--- src/rtl/ring_counter_4.sv ---
// One-hot ring counter used as a phase/sequence generator. Self-starting: any
// state that is not exactly one-hot (including X at power-up) becomes INIT on the next edge.
module ring_counter_4 #(
  parameter int         WIDTH = 4,
  parameter logic [3:0] INIT  = 4'b0001,
  parameter bit         DIR   = 1'b0
) (
  input  logic             reset,
  input  logic             clock,
  output logic [WIDTH-1:0] out
);

  logic [WIDTH-1:0] state;
  logic [WIDTH-1:0] state_next;

  always_ff @(posedge clock) begin
    if (reset) begin
      state <= INIT;
    end else begin
      state <= state_next;
    end
  end

  // Only the four legal codes rotate; anything else, X included, lands in default.
  always_comb begin
    state_next = INIT;
    case (state)
      4'b0001, 4'b0010, 4'b0100, 4'b1000: begin
        if (DIR) begin
          state_next = {state[0], state[WIDTH-1:1]};
        end else begin
          state_next = {state[WIDTH-2:0], state[WIDTH-1]};
        end
      end
      default: state_next = INIT;
    endcase
  end

  assign out = state;

endmodule

--- config.mk ---
export PLATFORM = ihp-sg13g2
export DESIGN_NAME = ring_counter_4
export DESIGN_NICKNAME = d
export VERILOG_FILES = /design/src/rtl/ring_counter_4.sv
export SDC_FILE = /design/constraint.sdc
export NUM_CORES = 1
export LEC_CHECK = 0
export BUFFER_PORTS_ARGS = -buffer_cell sg13g2_buf_4
export CAP_MARGIN = 20
export CORE_AREA = 24 24 87 90
export DETAILED_ROUTE_END_ITERATION = 12
export DIE_AREA = 0 0 111 114
export HOLD_SLACK_MARGIN = 0.12
export PLACE_DENSITY = 0.3
export SLEW_MARGIN = 20
export SYNTH_ARGS = -nofsm -noshare
export SYNTH_HDL_FRONTEND = slang
export SYNTH_SLANG_ARGS = --single-unit
--- constraint.sdc ---
create_clock -name clock -period 1.52 [get_ports clock]
set_clock_uncertainty 0.05 [all_clocks]
set_input_delay 0.152 -clock clock [delete_from_list [all_inputs] [get_ports clock]]
set_output_delay 0.152 -clock clock [all_outputs]
set_load 0.1 [all_outputs]
==> impl_metrics.json, run 1 <==
{
  "row_count": 16,
  "finalSetupViolCount": 0,
  "nFillCells": 300,
  "core_um2": 3803,
  "synth_area_leaders": "dfrbpq_1, nor4_2, o21ai_1, inv_1, xor2_1",
  "gr-total-overflow": 0,
  "largest_reg_flops": 4,
  "hold_class": "input port to flop",
  "synth_cells": 16,
  "cap_viol_max_count": 0,
  "slew_headroom_pct": 94.35,
  "wl_um": 592,
  "vias": 128,
  "clk_latency_ns": 0.14,
  "boundaryPins": 6,
  "antenna_left": 0,
  "yosysSeqAreaShare_pct": 57.45,
  "status": "finished clean",
  "portBuffers": 5,
  "yosysTopAreaCell": "dfrbpq_1",
  "synth_xor_area_share_pct": 4.255,
  "final_util_pct": 12.17,
  "post_cts_resized": 0,
  "path_cells": "buf_4",
  "hold_viol": 0,
  "synth-compound-area-share_pct": 5.319,
  "clock-sinks": 4,
  "grt_max_degree": 7,
  "endpoint_kind": "primary output",
  "drc": 0,
  "fin_crit_ns": 0.8093,
  "worstPathArrival_ns": 0.61,
  "die_area_um2": 12650,
  "cp.required_ns": 1.32,
  "p_per_area_nw_per_um2": 642.7,
  "place_congestion": 0.4981,
  "ys.flop_type": "dfrbpq_1",
  "htreeDepth": 1,
  "setup_tns_ns": 0,
  "cp_max_fo": 6,
  "cts_buffer_depth": 2,
  "antenna_found_initial": 0,
  "crit_buf_inv": 1,
  "crit_path_max_incr_delay_ns": 0.26,
  "irDropWorstVdd_v": 0.0001983,
  "grt_pass1_vias": 147,
  "synth-seq-cells": 4,
  "die_h_um": 114,
  "worst_slew_pin_slew_ns": 0.1417,
  "taps": 0,
  "grt_pass1_wl_um": 936,
  "drtPass1Iterations": 2,
  "synth_most_common_cell": "dfrbpq_1",
  "yosysWarningCount": 1,
  "finalNetCount": 31,
  "area_growth_pct": 35.64,
  "yosys.cell_types.count": 8,
  "synthesis.area_um2": 341.1,
  "synthMuxAreaShare_pct": 0,
  "postCtsSetupBuffers": 0,
  "diodes": 0,
  "worst_path_max_delay_cell": "dfrbpq_1",
  "grtUsageTotal_pct": 0.7888,
  "synth-simple-area-share_pct": 26.06,
  "finalCritPeriodShare_pct": 53.24,
  "synth_area_per_cell_um2": 21.32,
  "vias_per_cell": 4.741,
  "drv_fanout": 0,
  "clock-root-buffer": "buf_2",
  "hold_buffers": 0,
  "synthTopCellsByCount": "dfrbpq_1, inv_1, nor4_2, o21ai_1",
  "fin_total_pwr_uw": 297.4,
  "clk_pin_slew_ns": 0.03,
  "worstSetupPathType": "flop to primary output",
  "cts_tree": "done",
  "wl_per_cell_um": 21.93,
  "startpoint_type": "flop",
  "synth_comb_area_leader": "simple AND/OR/NAND/NOR gates",
  "die-width_um": 111,
  "critical-path-top-delay-family": "flip-flops",
  "p_leak_uw": 0.2067,
  "cts_buffers": 3,
  "final_layout_size_suffix_gt1_share_pct": 48.15,
  "drtIter0Drc": 7,
  "max_freq_mhz": 1236,
  "rsz0062_at_grt": "no",
  "start_util_pct": 8.969,
  "slew_violations": 0,
  "yosys.area.top_type_share_pct": 57.45
}
-- per-stage QoR --
| stage | area [um^2] | instances | setup slack, ns | hold WS [ns] |
|---|---|---|---|---|
| floorplan | 362.9 | 19 | 0.5570 | 0.2644 |
| global placement | 435.5 | 24 | 0.8404 | 0.3039 |
| detailed placement | 435.5 | 24 | 0.8382 | 0.3026 |
| CTS | 462.7 | 27 | 0.6957 | 0.2119 |
| global route | 462.7 | 27 | 0.6632 | 0.2090 |
| finish | 462.7 | 27 | 0.7107 | 0.2116 |
-- final cells by class --
| class | count | area [um^2] | share of cell area [%] |
|---|---|---|---|
| Inverter | 3 | 16.33 | 3.529 |
| Timing Repair Buffer | 5 | 72.58 | 15.69 |
| Clock buffer | 3 | 27.22 | 5.882 |
| Multi-Input combinational cell | 8 | 121.6 | 26.27 |
| Sequential cell | 4 | 196.0 | 42.35 |
| Tie cell | 4 | 29.03 | 6.275 |
-- routing by layer --
metal	part of all wire [%]	track usage, %	wire length, um	vias to the layer above
Metal1	-	-	-	74
Metal2	53	1.928	316	54
Metal3	47	1.307	276	0
Metal4	0	0	0	0
Metal5	0	0	0	-
-- cell usage in the layout (no fill, tap or decap) --
master and n:
tiehi 4, or2_2 1, buf_2 3, dfrbpq_1 4, xor2_1 1, nor4_2 3
buf_4 5, inv_1 3, nor2b_2 1, o21ai_1 2
-- power breakdown --
part	switching, uW	total [uW]	internal (uW)
Clock	26.4	65.1	38.5
Sequential	11.8	166	154
Combinational	45.3	66.5	21.2
Total	83.4	297	214
-- worst paths after layout --
path | startpoint | to | slack, ns | cells after the start
min | reset | out[3] | 0.21 | 3
max | out[0] | out[0] | 0.71 | 1
min reg2reg | out[2] | out[2] | 0.31 | 1
max reg2reg | out[1] | out[0] | 0.83 | 3
-- cells by family (layout without fill, tap and decap cells) --
group / Yosys count / in the layout
simple gates: 5 / 5
flops: 4 / 4
buf+inv: 3 / 11
compound gates: 2 / 2
other cells: 1 / 4
xor+xnor: 1 / 1
Note: power is estimated with default switching activity, not from simulation.
==> run 2, diff against run 1 <==
--- a/config.mk
+++ b/config.mk
@@ -5,6 +5,7 @@
 export SDC_FILE = /design/constraint.sdc
 export NUM_CORES = 1
 export LEC_CHECK = 0
+export ABC_AREA = 1
 export BUFFER_PORTS_ARGS = -buffer_cell sg13g2_buf_4
 export CAP_MARGIN = 20
 export CORE_AREA = 24 24 87 90
==> constraint.sdc (replaced) <==
create_clock -name clock -period 0.8 [get_ports clock]
set_clock_uncertainty 0.05 [all_clocks]
set_input_delay 0.08 -clock clock [delete_from_list [all_inputs] [get_ports clock]]
set_output_delay 0.08 -clock clock [all_outputs]
set_load 0.1 [all_outputs]
==> impl_metrics.json, run 2 <==
{
  "wl_metal3_um": 393,
  "place_ws_ns": 0.1841,
  "setup_tns_ns": 0,
  "crit_buf_inv": 1,
  "hold_class": "input port to flop",
  "gr-total-overflow": 0,
  "yosys.area.top_type_share_pct": 53.73,
  "synthesis.area_um2": 364.7,
  "grt_pass1_vias": 173,
  "cts_tree": "done",
  "vias": 156,
  "ys.flop_type": "dfrbpq_1",
  "cts_buffers": 3,
  "post_cts_resized": 0,
  "irDropWorstVdd_v": 0.002137,
  "worstReg2RegEnd": "out[0]",
  "p_per_area_nw_per_um2": 1638,
  "clock-root-buffer": "buf_2",
  "max_freq_mhz": 1509,
  "wl_um": 666,
  "grtUsageTotal_pct": 0.9614,
  "critical-path-top-delay-family": "flip-flops",
  "hold_viol": 0,
  "synth-seq-cells": 4,
  "antenna_left": 0,
  "portBuffers": 5,
  "path_depth": 1,
  "path_cells": "buf_4",
  "cap_viol_max_count": 0,
  "cts_buffer_depth": 2,
  "place_congestion": 0.4870,
  "cp-startpoint": "out[0]",
  "drv_fanout": 0,
  "status": "finished clean",
  "yosysWarningCount": 1,
  "die_h_um": 114,
  "drc": 0,
  "layout_commonest_cell": "inv_1",
  "taps": 0,
  "boundaryPins": 6,
  "startpoint_type": "flop",
  "metal2Wirelength_um": 272,
  "endpoint_kind": "primary output",
  "finalNetCount": 38,
  "cp.required_ns": 0.67,
  "die-width_um": 111,
  "wl_per_cell_um": 19.59,
  "core_um2": 3803,
  "ff2ff_setup_slack_ns": 0.18,
  "yosys.cell_types.count": 9,
  "worst_path_max_delay_cell": "dfrbpq_2",
  "crit_end": "out[0]",
  "vias_per_cell": 4.588,
  "rsz0062_at_grt": "no",
  "diodes": 0,
  "r2r_start": "out[2]",
  "slew_violations": 0,
  "final_cell_mix": "inv_1, buf_4, dfrbpq_2, tiehi",
  "yosysSeqAreaShare_pct": 53.73,
  "drtPass1Iterations": 2,
  "hpwl_um": 560.3,
  "nFillCells": 291,
  "worstSetupPathType": "flop to primary output",
  "start_util_pct": 9.590,
  "drtIter0Drc": 20,
  "p_leak_uw": 0.2073,
  "synth_area_leaders": "dfrbpq_1, inv_1, nand4_1, nor2_2, xnor2_1",
  "worstRegToRegCells": 4,
  "synth_cells": 23,
  "htreeDepth": 1,
  "fin_crit_ns": 0.6625,
  "finalSetupViolCount": 0,
  "largest_reg_flops": 4,
  "crit_path_max_incr_delay_ns": 0.22,
  "synthTopCellsByCount": "inv_1, dfrbpq_1, nand4_1, nor2_2, xnor2_1",
  "clk_latency_ns": 0.13,
  "antenna_found_initial": 0,
  "yosysTopAreaCell": "dfrbpq_1",
  "row_count": 16,
  "routed-wl-metal4_um": 0,
  "grt_max_degree": 6,
  "synth_area_per_cell_um2": 15.86,
  "clk_pin_slew_ns": 0.03,
  "final_layout_size_suffix_gt1_share_pct": 47.06,
  "postLayoutSetupSlackWorst_ns": 0.1375,
  "grt_pass1_wl_um": 1080,
  "hold_buffers": 0,
  "area_growth_pct": 35.32,
  "synth_most_common_cell": "inv_1",
  "cp_max_fo": 5,
  "worst_slew_pin_slew_ns": 0.1154,
  "die_area_um2": 12650,
  "final_util_pct": 12.98,
  "slew_headroom_pct": 95.40,
  "postCtsSetupBuffers": 0,
  "routed.top_layer": "Metal3",
  "clock-sinks": 4,
  "finalCritPeriodShare_pct": 82.81,
  "worstPathArrival_ns": 0.53
}
-- run 2: cells by family (layout without fill, tap and decap cells) --
family | Yosys count | count (layout) | synth area share, %
xor+xnor | 2 | 2 | 7.960
other cells | 1 | 4 | 1.990
simple gates | 9 | 9 | 25.87
buf+inv | 7 | 15 | 10.45
flops | 4 | 4 | 53.73
-- run 2: final cells by class --
cell class / instances / area [um^2] / share of cell area (%)
clock buffers: 3 / 27.22 / 5.515
inverters: 7 / 38.10 / 7.721
multi-input cells: 11 / 123.4 / 25.00
flip-flops and latches: 4 / 203.2 / 41.18
tie cells: 4 / 29.03 / 5.882
repair buffers: 5 / 72.58 / 14.71
-- run 2: where the power goes --
group          switching (uW)  total, uW  internal (uW)
Sequential               45.1        386            341
Clock                    47.5        121           73.0
Combinational             212        301           89.6
-- run 2: worst min-delay path by stage --
stage,startpoint,to,slack (ns),cells after the start
after floorplan,reset,out[3],0.18,3
after global placement,out[0],out[1],0.27,2
after detailed placement,out[2],out[3],0.26,2
after CTS,reset,out[1],0.14,4
after global routing,reset,out[1],0.15,4
final,reset,out[1],0.13,4
-- run 2: layer usage --
| metal | global-route usage, % | up-vias |
|---|---|---|
| Metal3 | 1.705 | 0 |
| Metal4 | 0 | 0 |
| Metal1 | - | 90 |
| Metal2 | 2.198 | 66 |
| Metal5 | 0 | - |
-- run 2: stage by stage --
| stage | cell area, um^2 | std cells | total power (uW) | hold slack (ns) |
|---|---|---|---|---|
| 2_1_floorplan | 393.7 | 26 | 610.2 | 0.1763 |
| 3_3_place_gp | 466.3 | 31 | 696.4 | 0.2666 |
| 3_5_place_dp | 466.3 | 31 | 691.5 | 0.2609 |
| 4_1_cts | 493.5 | 34 | 814.5 | 0.1351 |
| 5_1_grt | 493.5 | 34 | 853.6 | 0.1497 |
| 6_report | 493.5 | 34 | 808.4 | 0.1310 |
